===== src/rtl/bcd_counter_pkg.sv =====
// bcd_counter_scan shared package: digit width, segment codes, helpers.
// Segment codes are gfedcba, active-low.
package bcd_counter_pkg;

  localparam int BCD_W = 4;

  localparam logic [6:0] SEG_0     = 7'h40;
  localparam logic [6:0] SEG_1     = 7'h79;
  localparam logic [6:0] SEG_2     = 7'h24;
  localparam logic [6:0] SEG_3     = 7'h30;
  localparam logic [6:0] SEG_4     = 7'h19;
  localparam logic [6:0] SEG_5     = 7'h12;
  localparam logic [6:0] SEG_6     = 7'h02;
  localparam logic [6:0] SEG_7     = 7'h78;
  localparam logic [6:0] SEG_8     = 7'h00;
  localparam logic [6:0] SEG_9     = 7'h10;
  localparam logic [6:0] SEG_BLANK = 7'h7F;

  function automatic int clog2(input int v);
    int r;
    r = 0;
    while ((1 << r) < v) r++;
    return r;
  endfunction

  function automatic logic [6:0] seg_enc(
    input logic [BCD_W-1:0] d
  );
    logic [6:0] s;
    case (d)
      4'd0:    s = SEG_0;
      4'd1:    s = SEG_1;
      4'd2:    s = SEG_2;
      4'd3:    s = SEG_3;
      4'd4:    s = SEG_4;
      4'd5:    s = SEG_5;
      4'd6:    s = SEG_6;
      4'd7:    s = SEG_7;
      4'd8:    s = SEG_8;
      4'd9:    s = SEG_9;
      default: s = SEG_BLANK;
    endcase
    return s;
  endfunction

endpackage


===== src/rtl/bcd_counter_scan_if.sv =====
// bcd_counter_scan control/display bundle.
// master = board controls side, slave = counter.
interface bcd_counter_scan_if #(
  parameter int NUM_DIGITS = 3
);
  import bcd_counter_pkg::*;

  logic                        en;
  logic                        up_dn;
  logic                        clr;
  logic                        load;
  logic [BCD_W*NUM_DIGITS-1:0] load_val;
  logic [BCD_W*NUM_DIGITS-1:0] count_bcd;
  logic                        tick;
  logic                        wrap;
  logic [6:0]                  seg;
  logic [NUM_DIGITS-1:0]       an;

  modport master (
    output en, up_dn, clr, load, load_val,
    input  count_bcd, tick, wrap, seg, an
  );

  modport slave (
    input  en, up_dn, clr, load, load_val,
    output count_bcd, tick, wrap, seg, an
  );

endinterface


===== src/rtl/bcd_digit.sv =====
// bcd_counter_scan single BCD cell with clamped load.
// o_step: this digit rolls over, so the next digit must step.
module bcd_digit
  import bcd_counter_pkg::*;
(
  input  logic             i_clk,
  input  logic             i_rst_n,
  input  logic             i_step,
  input  logic             i_up_dn,
  input  logic             i_load,
  input  logic             i_clr,
  input  logic [BCD_W-1:0] i_load_nib,
  output logic [BCD_W-1:0] o_val,
  output logic             o_step
);

  logic [BCD_W-1:0] r_val;
  logic [BCD_W-1:0] w_nib;
  logic             w_at_max;
  logic             w_at_min;

  assign w_nib    = (i_load_nib > 4'd9) ? 4'd9 : i_load_nib;
  assign w_at_max = (r_val == 4'd9);
  assign w_at_min = (r_val == 4'd0);
  assign o_step   = i_step &
                    (i_up_dn ? w_at_max : w_at_min);
  assign o_val    = r_val;

  // digit register: clear, then load, then step
  always_ff @(posedge i_clk or negedge i_rst_n) begin
    if (!i_rst_n) begin
      r_val <= '0;
    end else begin
      priority case (1'b1)
        i_clr:  r_val <= '0;
        i_load: r_val <= w_nib;
        i_step: begin
          if (i_up_dn)
            r_val <= w_at_max ? 4'd0 : r_val + 4'd1;
          else
            r_val <= w_at_min ? 4'd9 : r_val - 4'd1;
        end
        default: r_val <= r_val;
      endcase
    end
  end

endmodule


===== src/rtl/bcd_counter_scan.sv =====
// bcd_counter_scan: N-digit BCD up/down counter, muxed 7-seg.
// Optional LEADING_ZERO_BLANK_EN blanks leading zero digits.
module bcd_counter_scan
  import bcd_counter_pkg::*;
#(
  parameter int NUM_DIGITS = 3,
  parameter int CLK_FREQ   = 50_000_000,
  parameter int TICK_HZ    = 4,
  parameter int SCAN_BITS  = 20
) (
  input logic              clk,
  input logic              rst_n,
  bcd_counter_scan_if.slave bus
);

  localparam int MAX_TICK = CLK_FREQ / TICK_HZ;
  localparam int PW =
    (clog2(MAX_TICK) < 1) ? 1 : clog2(MAX_TICK);
  localparam int DSEL_W =
    (clog2(NUM_DIGITS) < 1) ? 1 : clog2(NUM_DIGITS);
  localparam int CW = BCD_W * NUM_DIGITS;
  localparam logic [PW-1:0] TICK_LAST = PW'(MAX_TICK - 1);

  logic [PW-1:0]         r_presc;
  logic                  r_tick;
  logic                  r_wrap;
  logic [SCAN_BITS-1:0]  r_scan;
  logic [DSEL_W-1:0]     w_sel;
  logic [NUM_DIGITS:0]   w_step;
  logic [CW-1:0]         w_count;
  logic [NUM_DIGITS-1:0] w_an;
  logic [6:0]            w_seg;
  logic                  w_last;

  assign w_last = (r_presc == TICK_LAST);

  // prescaler: tick follows the last prescaler count
  always_ff @(posedge clk or negedge rst_n) begin
    if (!rst_n) begin
      r_presc <= '0;
      r_tick  <= 1'b0;
    end else begin
      r_tick  <= w_last;
      r_presc <= w_last ? '0 : r_presc + 1'b1;
    end
  end

  assign w_step[0] = r_tick & bus.en;

  genvar g;
  generate
    for (g = 0; g < NUM_DIGITS; g++) begin : g_dig
      bcd_digit u_digit (
        .i_clk      (clk),
        .i_rst_n    (rst_n),
        .i_step     (w_step[g]),
        .i_up_dn    (bus.up_dn),
        .i_load     (bus.load),
        .i_clr      (bus.clr),
        .i_load_nib (bus.load_val[g*BCD_W +: BCD_W]),
        .o_val      (w_count[g*BCD_W +: BCD_W]),
        .o_step     (w_step[g+1])
      );
    end
  endgenerate

  // wrap: top digit rolled over on a real step
  always_ff @(posedge clk or negedge rst_n) begin
    if (!rst_n)
      r_wrap <= 1'b0;
    else
      r_wrap <= w_step[NUM_DIGITS] & ~bus.clr & ~bus.load;
  end

  // free-running scan counter
  always_ff @(posedge clk or negedge rst_n) begin
    if (!rst_n)
      r_scan <= '0;
    else
      r_scan <= r_scan + 1'b1;
  end

  assign w_sel = r_scan[SCAN_BITS-1 -: DSEL_W];

  // anode/segment mux for the selected digit
  always_comb begin
    logic [BCD_W-1:0] dig;
`ifdef LEADING_ZERO_BLANK_EN
    logic hz;
    hz = 1'b1;
`endif
    w_an  = '1;
    w_seg = SEG_BLANK;
    dig   = '0;
    for (int i = NUM_DIGITS - 1; i >= 0; i--) begin
      dig = w_count[i*BCD_W +: BCD_W];
`ifdef LEADING_ZERO_BLANK_EN
      hz = hz & (dig == 4'd0);
`endif
      if (int'(w_sel) == i) begin
        w_an[i] = 1'b0;
`ifdef LEADING_ZERO_BLANK_EN
        w_seg = (i > 0 && hz) ? SEG_BLANK : seg_enc(dig);
`else
        w_seg = seg_enc(dig);
`endif
      end
    end
  end

  assign bus.count_bcd = w_count;
  assign bus.tick      = r_tick;
  assign bus.wrap      = r_wrap;
  assign bus.an        = w_an;
  assign bus.seg       = w_seg;

endmodule


===== src/flat_wrapper.sv =====
// flat-port wrapper written by rule: the top's interface ports become plain ports
module bcd_counter_scan_flat import bcd_counter_pkg::*;
#(
  parameter int NUM_DIGITS = 3,
  parameter int CLK_FREQ   = 50_000_000,
  parameter int TICK_HZ    = 4,
  parameter int SCAN_BITS  = 20
)
  (clk, rst_n, bus_en, bus_up_dn, bus_clr, bus_load, bus_load_val, bus_count_bcd, bus_tick, bus_wrap, bus_seg, bus_an);
  bcd_counter_scan_if #(.NUM_DIGITS(NUM_DIGITS)) bus_i ();
  input logic clk;
  input logic rst_n;
  input wire logic [$bits(bus_i.en)-1:0] bus_en;
  input wire logic [$bits(bus_i.up_dn)-1:0] bus_up_dn;
  input wire logic [$bits(bus_i.clr)-1:0] bus_clr;
  input wire logic [$bits(bus_i.load)-1:0] bus_load;
  input wire logic [$bits(bus_i.load_val)-1:0] bus_load_val;
  output wire logic [$bits(bus_i.count_bcd)-1:0] bus_count_bcd;
  output wire logic [$bits(bus_i.tick)-1:0] bus_tick;
  output wire logic [$bits(bus_i.wrap)-1:0] bus_wrap;
  output wire logic [$bits(bus_i.seg)-1:0] bus_seg;
  output wire logic [$bits(bus_i.an)-1:0] bus_an;
  assign bus_i.en = bus_en;
  assign bus_i.up_dn = bus_up_dn;
  assign bus_i.clr = bus_clr;
  assign bus_i.load = bus_load;
  assign bus_i.load_val = bus_load_val;
  assign bus_count_bcd = bus_i.count_bcd;
  assign bus_tick = bus_i.tick;
  assign bus_wrap = bus_i.wrap;
  assign bus_seg = bus_i.seg;
  assign bus_an = bus_i.an;
  bcd_counter_scan #(.NUM_DIGITS(NUM_DIGITS), .CLK_FREQ(CLK_FREQ), .TICK_HZ(TICK_HZ), .SCAN_BITS(SCAN_BITS)) u_core (.clk(clk), .rst_n(rst_n), .bus(bus_i));
endmodule

===== config.mk =====
export PLATFORM = ihp-sg13g2
export DESIGN_NAME = bcd_counter_scan_flat
export DESIGN_NICKNAME = d
export VERILOG_FILES = /design/src/rtl/bcd_counter_pkg.sv /design/src/rtl/bcd_counter_scan_if.sv /design/src/rtl/bcd_digit.sv /design/src/rtl/bcd_counter_scan.sv /design/src/flat_wrapper.sv
export SDC_FILE = /design/constraint.sdc
export NUM_CORES = 1
export LEC_CHECK = 0
export ABC_CLOCK_PERIOD_IN_PS = 1300
export CAP_MARGIN = 20
export CORE_MARGIN = 20
export CORE_UTILIZATION = 45
export DETAILED_ROUTE_END_ITERATION = 10
export DONT_BUFFER_PORTS = 1
export SYNTH_ARGS = -nofsm -noshare
export SYNTH_HDL_FRONTEND = slang
export SYNTH_SLANG_ARGS = --single-unit

===== constraint.sdc =====
create_clock -name clk -period 1.3 [get_ports clk]
set_clock_uncertainty 0.1 [all_clocks]
set_input_delay 0.195 -clock clk [delete_from_list [all_inputs] [get_ports clk]]
set_output_delay 0.195 -clock clk [all_outputs]
set_load 0.01 [all_outputs]

===== ihp-sg13g2_excerpts/config.mk =====
# Some lines of ihp-sg13g2/config.mk
# The design's config.mk overrides what is set with ?=.
export DONT_USE_CELLS += \
sg13g2_lgcp_1 \
sg13g2_sighold \
sg13g2_slgcp_1 \
sg13g2_dfrbp_2
export CORE_MARGIN ?= 17.5
export PLACE_DENSITY ?= 0.65
export MIN_ROUTING_LAYER    ?= Metal2
export MAX_ROUTING_LAYER    ?= Metal5

===== ihp-sg13g2_excerpts/tech.lef =====
# Some lines of ihp-sg13g2/lef/sg13g2_tech.lef
LAYER Metal2
  TYPE ROUTING ;
  DIRECTION VERTICAL ;
  PITCH 0.48 ;
  WIDTH 0.20 ;
END Metal2
LAYER Metal3
  TYPE ROUTING ;
  DIRECTION HORIZONTAL ;
  PITCH 0.42 ;
  WIDTH 0.20 ;
END Metal3
LAYER Metal4
  TYPE ROUTING ;
  DIRECTION VERTICAL ;
  PITCH 0.48 ;
  WIDTH 0.20 ;
END Metal4
LAYER Metal5
  TYPE ROUTING ;
  DIRECTION HORIZONTAL ;
  PITCH 0.42 ;
  WIDTH 0.20 ;
END Metal5
# Some lines of ihp-sg13g2/lef/sg13g2_stdcell.lef
SITE CoreSite
  CLASS CORE ;
  SIZE 0.48 BY 3.78 ;
END CoreSite

===== ihp-sg13g2_excerpts/setRC.tcl =====
# Some lines of ihp-sg13g2/setRC.tcl
# Resistance in kohm and capacitance in pF, per um of wire. Final timing uses extracted values instead.
set_layer_rc -layer Metal2 -resistance 2.53519E-03 -capacitance 1.69121E-04
set_layer_rc -layer Metal3 -resistance 1.54329E-03 -capacitance 1.82832E-04
set_layer_rc -layer Metal4 -resistance 6.31424E-04 -capacitance 1.66454E-04
set_layer_rc -layer Metal5 -resistance 6.84051E-04 -capacitance 8.57431E-05
set_wire_rc -signal -resistance 2.07259E-03 -capacitance 1.73072E-04
set_wire_rc -clock -resistance 2.48603E-03 -capacitance 1.44812E-04

===== ihp-sg13g2_excerpts/cells.lib =====
/* Parts of the Liberty data used for synthesis and timing (excerpt, values as in the source). It
   holds, for a selection of cell families, the type with the most instances after synthesis of the
   first run. Some cells of the worst setup path after layout of the first run are included. Delay
   tables are given for some arcs of that path. Other cells, attributes and tables are omitted. */
/* ihp-sg13g2/lib/sg13g2_stdcell_typ_1p20V_25C.lib */
library (sg13g2_stdcell_typ_1p20V_25C) {
  delay_model : table_lookup;
  capacitive_load_unit (1,pf);
  leakage_power_unit : "1pW";
  time_unit : "1ns";
  voltage_unit : "1V";
  nom_temperature : 25;
  nom_voltage : 1.2;
  operating_conditions (sg13g2_stdcell_typ_1p20V_25C) {
    process : 1;
    temperature : 25;
    voltage : 1.2;
  }
  lu_table_template (TIMING_DELAY_7x7ds1) {
    variable_1 : input_net_transition;
    variable_2 : total_output_net_capacitance;
  }
  cell (sg13g2_buf_2) {
    area : 9.072;
    pin (X) {
      direction : "output";
      function : "A";
      timing () {
        related_pin : "A";
        timing_sense : positive_unate;
        timing_type : combinational;
        cell_fall (TIMING_DELAY_7x7ds1) {
          index_1 ("0.0186, 0.0966, 0.174, 0.3294, 0.6408, 1.263, 2.5074");
          index_2 ("0.001, 0.0468, 0.078, 0.1296, 0.216, 0.36, 0.6");
          values ( \
            "0.0610477, 0.122568, 0.157706, 0.215185, 0.311077, 0.470558, 0.736255", \
            "0.0973287, 0.160149, 0.195372, 0.252816, 0.348678, 0.508213, 0.773823", \
            "0.121182, 0.185907, 0.221283, 0.278717, 0.374545, 0.533945, 0.799671", \
            "0.154834, 0.224317, 0.259635, 0.317004, 0.4127, 0.572011, 0.837483", \
            "0.200369, 0.278554, 0.314848, 0.371552, 0.466412, 0.625818, 0.890958", \
            "0.25536, 0.348347, 0.386094, 0.442896, 0.537948, 0.696205, 0.961124", \
            "0.323575, 0.436744, 0.478766, 0.539276, 0.635419, 0.794093, 1.05872" \
          );
        }
      }
    }
    pin (A) {
      direction : "input";
      capacitance : 0.00261926;
    }
  }
  cell (sg13g2_dfrbpq_1) {
    area : 48.9888;
    cell_leakage_power : 510.516;
    pin (Q) {
      direction : "output";
      function : "IQ";
    }
    pin (CLK) {
      direction : "input";
      capacitance : 0.00276968;
    }
    pin (D) {
      direction : "input";
      capacitance : 0.00141962;
    }
    pin (RESET_B) {
      direction : "input";
      capacitance : 0.00508666;
    }
    ff (IQ,IQN) {
      clear : "RESET_B'";
      clocked_on : "CLK";
      next_state : "D";
    }
  }
  cell (sg13g2_mux2_1) {
    area : 18.144;
    pin (X) {
      direction : "output";
      function : "(!S*A0)+(S*A1)";
      timing () {
        related_pin : "A0";
        timing_sense : positive_unate;
        timing_type : combinational;
        cell_rise (TIMING_DELAY_7x7ds1) {
          index_1 ("0.0186, 0.0966, 0.174, 0.3294, 0.6408, 1.263, 2.5074");
          index_2 ("0.001, 0.0234, 0.039, 0.0648, 0.108, 0.18, 0.3");
          values ( \
            "0.0777625, 0.147273, 0.190965, 0.26268, 0.382368, 0.581847, 0.913768", \
            "0.112718, 0.182556, 0.226343, 0.298075, 0.417865, 0.617136, 0.948978", \
            "0.136505, 0.207222, 0.25115, 0.32316, 0.442973, 0.642231, 0.974335", \
            "0.170835, 0.242963, 0.286643, 0.35909, 0.479003, 0.678387, 1.01013", \
            "0.218396, 0.296652, 0.339802, 0.411553, 0.53116, 0.730301, 1.06282", \
            "0.278558, 0.370748, 0.41202, 0.483438, 0.602774, 0.802315, 1.13396", \
            "0.350312, 0.463567, 0.511556, 0.583101, 0.703297, 0.902573, 1.23461" \
          );
        }
      }
    }
    pin (A0) {
      direction : "input";
      capacitance : 0.00278055;
    }
    pin (A1) {
      direction : "input";
      capacitance : 0.00288461;
    }
    pin (S) {
      direction : "input";
      capacitance : 0.00505031;
    }
  }
  cell (sg13g2_nand2_1) {
    area : 7.2576;
    cell_leakage_power : 81.2456;
    pin (Y) {
      direction : "output";
      function : "!(A*B)";
    }
    pin (A) {
      direction : "input";
      capacitance : 0.00288593;
    }
    pin (B) {
      direction : "input";
      capacitance : 0.00297812;
    }
  }
  cell (sg13g2_o21ai_1) {
    area : 9.072;
    cell_leakage_power : 126.64;
    pin (Y) {
      direction : "output";
      function : "!((A1+A2)*B1)";
    }
    pin (A1) {
      direction : "input";
      capacitance : 0.00337155;
    }
    pin (A2) {
      direction : "input";
      capacitance : 0.0033406;
    }
    pin (B1) {
      direction : "input";
      capacitance : 0.00320963;
    }
  }
  cell (sg13g2_or2_1) {
    area : 9.072;
    pin (X) {
      direction : "output";
      function : "(A+B)";
      timing () {
        related_pin : "A";
        timing_sense : positive_unate;
        timing_type : combinational;
        cell_rise (TIMING_DELAY_7x7ds1) {
          index_1 ("0.0186, 0.0966, 0.174, 0.3294, 0.6408, 1.263, 2.5074");
          index_2 ("0.001, 0.0234, 0.039, 0.0648, 0.108, 0.18, 0.3");
          values ( \
            "0.0563667, 0.122341, 0.165774, 0.237463, 0.357008, 0.555979, 0.887581", \
            "0.0935304, 0.160028, 0.203514, 0.275138, 0.394738, 0.594669, 0.925671", \
            "0.117497, 0.184864, 0.228309, 0.299867, 0.419418, 0.618627, 0.95038", \
            "0.152188, 0.221451, 0.264793, 0.336617, 0.45612, 0.655116, 0.987167", \
            "0.198737, 0.275622, 0.318411, 0.389313, 0.508599, 0.707384, 1.03908", \
            "0.261431, 0.350174, 0.393657, 0.464476, 0.583084, 0.781821, 1.1128", \
            "0.339497, 0.449747, 0.495955, 0.566761, 0.686559, 0.884863, 1.21571" \
          );
        }
      }
    }
    pin (A) {
      direction : "input";
      capacitance : 0.00246875;
    }
    pin (B) {
      direction : "input";
      capacitance : 0.00229712;
    }
  }
}

* Cells and area after synthesis of the first run, for the excerpt's cell types *
instances and area
  library cell      count  area (um^2)
  dfrbpq_1          58     2841.4
  o21ai_1           39     353.8
  nand2_1           36     261.3
  or2_1             7      63.5
  buf_2             3      27.2
  mux2_1            1      18.1
  other types (24)  293    3097.0
  all cells         437    6662.3

* Worst setup path after layout of the first run, arc by arc *
Loads are pin plus wire capacitance. Wire resistance can move a delay away from a plain table lookup.

launch
  path kind = flip-flop to output port
  launch clock arrival = 0.3217 ns

arc by arc
  library cell  timing arc  edge in and out  input wire delay (ns)  slew at the input (ns)  load (pF)  cell delay (ns)
  dfrbpq_2      CLK to Q    rise to fall     0.0000                 0.0300                  0.0198     0.1978
  buf_2         A to X      fall to fall     0.0002                 0.0429                  0.0102     0.0848
  buf_1         A to X      fall to fall     0.0001                 0.0289                  0.0093     0.0776
  and2_2        A to X      fall to fall     0.0000                 0.0378                  0.0120     0.0946
  or2_1         B to X      fall to fall     0.0000                 0.0332                  0.0047     0.1028
  a221oi_1      B2 to Y     fall to rise     0.0000                 0.0323                  0.0045     0.1436
  or2_1         A to X      rise to rise     0.0000                 0.1239                  0.0078     0.1223
  mux2_1        A0 to X     rise to rise     0.0001                 0.0435                  0.0146     0.1311

at the end point
  arrival time = 1.2770 ns
  required time = 1.0050 ns
  setup slack = -0.2720 ns

==> flow_metrics.env, run 1 <==
export IMPL_status="finished with violations"
export IMPL_violations="max-fanout violations, negative setup slack"
export IMPL_path_max_fanout=3
export IMPL_cts_tree="built"
export IMPL_portBuffers=0
export IMPL_arrival_ns=1.28
export IMPL_hold_depth=3
export IMPL_timing_slew_headroom_pct=89.7
export IMPL_reg2reg_depth=9
export IMPL_synth_commonest_cells="dfrbpq_1, o21ai_1, nand2_1"
export IMPL_synth_largest_area_cell="dfrbpq_1"
export IMPL_timing_rr_start="u_core.g_dig[0].u_digit.o_val[0]"
export IMPL_start_util_pct=46.8
export IMPL_die_h_um=162
export IMPL_numCtsBuffers=17
export IMPL_dpl_worst_slack_ns=0.00639
export IMPL_grt_antenna_before_repair=0
export IMPL_maxUsedRoutingLayer="Metal4"
export IMPL_h_tree_depth=4
export IMPL_synth_most_common_cell="dfrbpq_1"
export IMPL_syn_avg_cell_area_um2=15.2
export IMPL_yosysTopAreaCellShare_pct=42.6
export IMPL_die_area_mm2=0.0261
export IMPL_holdPathEnd="u_core.g_dig[1].u_digit.o_val[2]"
export IMPL_r2r_setup_slack_ns=-0.02
export IMPL_ioPinCount=42
export IMPL_grt_remaining_overflow=0
export IMPL_netlist_area_mm2=0.00666
export IMPL_clkSinkCount=58
export IMPL_drv_fanout=2
export IMPL_clock_fmax_mhz=636
export IMPL_metal2Wirelength_um=7830
export IMPL_crit_type="register to primary output"
export IMPL_worst_slack_ns=-0.272
export IMPL_first_global_vias=3432
export IMPL_critPathRequiredTime_ns=1.00
export IMPL_min_path_type="input pin to register"
export IMPL_powerDensity_mw_per_mm2=515
export IMPL_drtAntennaViolNets=0
export IMPL_r2r_end="u_core.g_dig[0].u_digit.o_val[3]"
export IMPL_grt_max_degree=59
export IMPL_grt_total_usage_pct=7.34
export IMPL_dr_wl_metal4_um=925
export IMPL_synth_main_ff_cell="dfrbpq_1"
export IMPL_grt_pass1_wl_um=22000
export IMPL_area_delta_synth_final_pct=27.1
export IMPL_drive_gt1_share_pct=18.7
export IMPL_clk_pin_slew_ns=0.03
export IMPL_clockBufferDepth=2
export IMPL_clk_latency_ns=0.33
export IMPL_root_buffer="buf_4"
export IMPL_ys_seq_area_share_pct=42.6
export IMPL_wl_metal3_um=5690
export IMPL_drt_total_wl_um=14400
export IMPL_fin_crit_sh_pct=121
export IMPL_fin_crit_ns=1.57
export IMPL_drc=0
export IMPL_fin_nets=577
export IMPL_row_count=31
export IMPL_dpl_hpwl_um=9660
export IMPL_hp_start="bus_up_dn"
export IMPL_tightest_slew_ns=0.257
export IMPL_leakagePower_nw=421
export IMPL_drtIter0Drc=198
export IMPL_dieWidth_um=162
export IMPL_startpoint_type="register"
export IMPL_vias_per_cell=6.50
export IMPL_drv_cap=0
export IMPL_ys_seq_elements=58
export IMPL_rsz0062_at_grt="true"
export IMPL_diodes=0
export IMPL_taps=0
export IMPL_syn_nets=455
export IMPL_ys_types=30
export IMPL_synth_area_leaders="dfrbpq_1, xnor2_1, o21ai_1"
export IMPL_setup_viol=8
export IMPL_finalPower_mw=4.36
export IMPL_ys_warn_count=1
export IMPL_slew_violations=0
export IMPL_vias=3659
export IMPL_vdd_ir_drop_max_mv=7.22
export IMPL_gp_congestion=0.512
export IMPL_endpoint_kind="primary output"
export IMPL_core_area_mm2=0.0142
export IMPL_synth_cells=437
export IMPL_hold_viol_final=0
export IMPL_wire_per_inst_um=25.7
export IMPL_first_pass_iters=4
-- power breakdown --
part | internal, mW | switching [mW]
Combinational | 0.218 | 0.226
Clock | 0.939 | 0.530
Sequential | 2.42 | 0.0219
Total | 3.58 | 0.778
-- area by class of cell --
| cell class | instances | area, µm² |
|---|---|---|
| Fill cell | 740 | 5760 |
| Multi-Input combinational cell | 324 | 3490 |
| Sequential cell | 58 | 2870 |
| Timing Repair Buffer | 139 | 1570 |
| Clock buffer | 17 | 392 |
| Inverter | 19 | 105 |
| Clock inverter | 6 | 32.7 |
-- flip-flops by register name, summed over array words and instances, names as in the netlist --
signal                      cells
u_core.r_presc                 24
u_core.r_scan                  20
u_core.g_dig.u_digit.o_val     12
u_core.bus.tick                 1
u_core.bus.wrap                 1
-- through the flow --
step                cells  utilization [%]  cell area, µm²  TNS, ns  hold slack [ns]
global placement      481             48.9            6950        0            0.162
CTS                   536             56.1            7990    -1.36           -0.124
finish                563             59.5            8470    -1.23           0.0130
global route          563             59.5            8470    -2.12           0.0184
detailed placement    481             48.9            6950        0            0.162
floorplan             437                -            6680  -0.0262            0.155
-- routing by layer --
layer	up-vias	GRT usage, %
Metal4	0	0.0873
Metal5	-	0
Metal3	142	10.8
Metal2	1687	19.6
Metal1	1830	-
-- cell usage in the layout (no fill, tap or decap), types with 17 or more instances in the layout --
master         synthesis  routed
o21ai_1               39      39
a21oi_1               23      19
buf_1                 28      83
buf_8                  5      30
dfrbpq_2               0      17
dlygate4sd3_1          0      18
buf_2                  3      18
xor2_1                18      18
nand2_1               36      32
xnor2_1               31      31
nand4_1               21      21
dfrbpq_1              58      41
a221oi_1              17      17
nor2_1                35      29
inv_1                 19      24
-- worst max path at each step --
stage                                      from  cells past startpoint            endpoint
2_1_floorplan                 u_core.r_presc[4]                      6  u_core.r_presc[19]
6_report       u_core.g_dig[0].u_digit.o_val[0]                      7          bus_seg[1]
4_1_cts        u_core.g_dig[0].u_digit.o_val[0]                      5          bus_seg[3]
3_5_place_dp                  u_core.r_presc[3]                      6  u_core.r_presc[15]
5_1_grt        u_core.g_dig[0].u_digit.o_val[0]                      7          bus_seg[1]
3_3_place_gp                  u_core.r_presc[3]                      6  u_core.r_presc[12]
-- cell families (layout without fill, tap and decap cells) --
kind of cell	after synthesis	after routing	synth area share, %
DFF	58	58	42.6
buffers and inverters	55	181	6.78
and+or+nand+nor	187	187	26.1
AOI/OAI and AO/OA	87	87	13.6
muxes	1	1	0.272
xor gates and xnor gates	49	49	10.7
-- timing repair --
item / 4_1_cts / 5_1_grt
endpoints found under the setup margin: 9 / 28
gates resized for setup: 45 / 46
hold endpoints to repair: 71 / 58
setup buffers: 14 / 27
pin swaps: 13 / 44
hold buffers: 18 / 2
-- worst max-delay path, stage by stage (launching register included) --
cell and delay, ns:
dfrbpq_2 0.20, buf_2 0.08, buf_1 0.08, and2_2 0.09
or2_1 0.10, a221oi_1 0.14, or2_1 0.12, mux2_1 0.13
No activity file was read; power rests on OpenSTA's default activity.
==> run 2, diff against run 1 <==
RECOVER_POWER = 100   (was unset)
==> run 2 against run 1 <==
The run still ends with max-fanout violations, negative setup slack unresolved. Flip-flop and latch count stayed put. Critical path depth did not move. Non-clock buffer count is the same. Critical endpoint unchanged.
==> flow_metrics.env, run 2 (synthesized netlist as in run 1, its figures left out) <==
export IMPL_critPathRequiredTime_ns=1.00
export IMPL_wl_metal3_um=5800
export IMPL_cts_tree="built"
export IMPL_clkSinkCount=58
export IMPL_rsz0062_at_grt="true"
export IMPL_drv_cap=0
export IMPL_path_max_fanout=3
export IMPL_startpoint_type="register"
export IMPL_vias_per_cell=6.53
export IMPL_reg2reg_depth=9
export IMPL_finalPower_mw=4.35
export IMPL_metal2Wirelength_um=7830
export IMPL_first_global_vias=3432
export IMPL_wire_per_inst_um=25.8
export IMPL_dpl_worst_slack_ns=0.00639
export IMPL_fin_crit_ns=1.57
export IMPL_area_delta_synth_final_pct=26.0
export IMPL_h_tree_depth=4
export IMPL_start_util_pct=46.8
export IMPL_dpl_hpwl_um=9660
export IMPL_grt_pass1_wl_um=22000
export IMPL_vdd_ir_drop_max_mv=7.22
export IMPL_fillCellCount=748
export IMPL_ioPinCount=42
export IMPL_crit_type="register to primary output"
export IMPL_fin_util_pct=59.0
export IMPL_drive_gt1_share_pct=16.2
export IMPL_root_buffer="buf_4"
export IMPL_r2r_end="u_core.g_dig[0].u_digit.o_val[3]"
export IMPL_gp_congestion=0.512
export IMPL_clk_latency_ns=0.33
export IMPL_fin_nets=577
export IMPL_diodes=0
export IMPL_drtAntennaViolNets=0
export IMPL_largest_reg_flops=24
export IMPL_row_count=31
export IMPL_drv_fanout=2
export IMPL_drtIter0Drc=282
export IMPL_final_common_cell="buf_1"
export IMPL_vias=3677
export IMPL_dr_wl_metal4_um=864
export IMPL_clock_fmax_mhz=637
export IMPL_die_h_um=162
export IMPL_drc=0
export IMPL_holdPathEnd="u_core.g_dig[1].u_digit.o_val[2]"
export IMPL_dpl_cell_area_mm2=0.00695
export IMPL_status="finished with violations"
export IMPL_drt_total_wl_um=14500
export IMPL_numCtsBuffers=17
export IMPL_tightest_slew_ns=0.408
export IMPL_timing_rr_start="u_core.g_dig[0].u_digit.o_val[0]"
export IMPL_regMostFlops="u_core.r_presc"
export IMPL_clockBufferDepth=2
export IMPL_portBuffers=0
export IMPL_die_area_mm2=0.0261
export IMPL_powerDensity_mw_per_mm2=518
export IMPL_endpoint_kind="primary output"
export IMPL_holdWs_ns=0.0102
export IMPL_final_area_mm2=0.00839
export IMPL_violations="max-fanout violations, negative setup slack"
export IMPL_fin_crit_sh_pct=121
export IMPL_hold_depth=3
export IMPL_grt_remaining_overflow=0
export IMPL_dieWidth_um=162
export IMPL_hp_start="bus_up_dn"
export IMPL_slew_violations=0
export IMPL_leakagePower_nw=423
export IMPL_r2r_setup_slack_ns=-0.09
export IMPL_hold_viol_final=0
export IMPL_taps=0
export IMPL_setup_viol=10
export IMPL_min_path_type="input pin to register"
export IMPL_worst_slack_ns=-0.269
export IMPL_grt_total_usage_pct=7.34
export IMPL_core_area_mm2=0.0142
export IMPL_grt_antenna_before_repair=0
export IMPL_grt_max_degree=59
export IMPL_final_cell_mix="buf_1, dfrbpq_1, o21ai_1"
export IMPL_clk_pin_slew_ns=0.03
export IMPL_timing_slew_headroom_pct=83.7
export IMPL_arrival_ns=1.27
export IMPL_first_pass_iters=4
-- run 2: metal layers --
metal   global-route usage, %  share of wire [%]  vias up
Metal1                      -                  -     1832
Metal5                      0              0.048        -
Metal3                   10.8                 40      139
Metal2                   19.6                 54     1704
Metal4                 0.0873                6.0        2
-- run 2: worst max-delay path by stage --
stage / from / end / slack [ns] / depth (start not counted)
after global placement: u_core.r_presc[3] / u_core.r_presc[12] / 0.02 / 6
after global routing: u_core.g_dig[0].u_digit.o_val[0] / bus_seg[1] / -0.35 / 7
after detailed placement: u_core.r_presc[3] / u_core.r_presc[15] / 0.006 / 6
after floorplan: u_core.r_presc[4] / u_core.r_presc[19] / -0.01 / 6
after CTS: u_core.g_dig[0].u_digit.o_val[0] / bus_seg[3] / -0.26 / 5
final: u_core.g_dig[0].u_digit.o_val[0] / bus_seg[1] / -0.27 / 7
-- run 2: cell type report --
| cell class | count | area [µm²] | share of cell area (%) |
|---|---|---|---|
| Clock buffer | 17 | 392 | 4.67 |
| Sequential cell | 58 | 2860 | 34.1 |
| Inverter | 19 | 105 | 1.25 |
| Timing Repair Buffer | 139 | 1530 | 18.2 |
| Clock inverter | 6 | 32.7 | 0.389 |
| Multi-Input combinational cell | 324 | 3470 | 41.4 |
-- run 2: worst max-delay path, stage by stage, from the launching register on --
cell and delay (ns):
dfrbpq_2 0.20, buf_2 0.08, buf_1 0.08, and2_2 0.09
or2_1 0.10, a221oi_1 0.14, or2_1 0.12, mux2_1 0.13
-- run 2: timing repair --
item / in CTS / in global routing
setup buffers: 14 / 27
pin swaps: 13 / 44
endpoints found under the hold margin: 71 / 58
resized for setup: 45 / 46
hold buffers: 18 / 2
endpoints found under the setup margin: 9 / 28
cloned: 0 / 0
-- run 2: per-stage QoR --
step / cells / TNS [ns]
6_report: 563 / -1.41
5_1_grt: 563 / -2.85
4_1_cts: 536 / -1.36
3_5_place_dp: 481 / 0
3_3_place_gp: 481 / 0
2_1_floorplan: 437 / -0.0262
-- run 2: report_power, final --
part,total [mW],switching (mW),internal (mW)
Clock,1.47,0.532,0.939
Combinational,0.437,0.226,0.211
Sequential,2.44,0.0220,2.42
Total,4.35,0.780,3.57
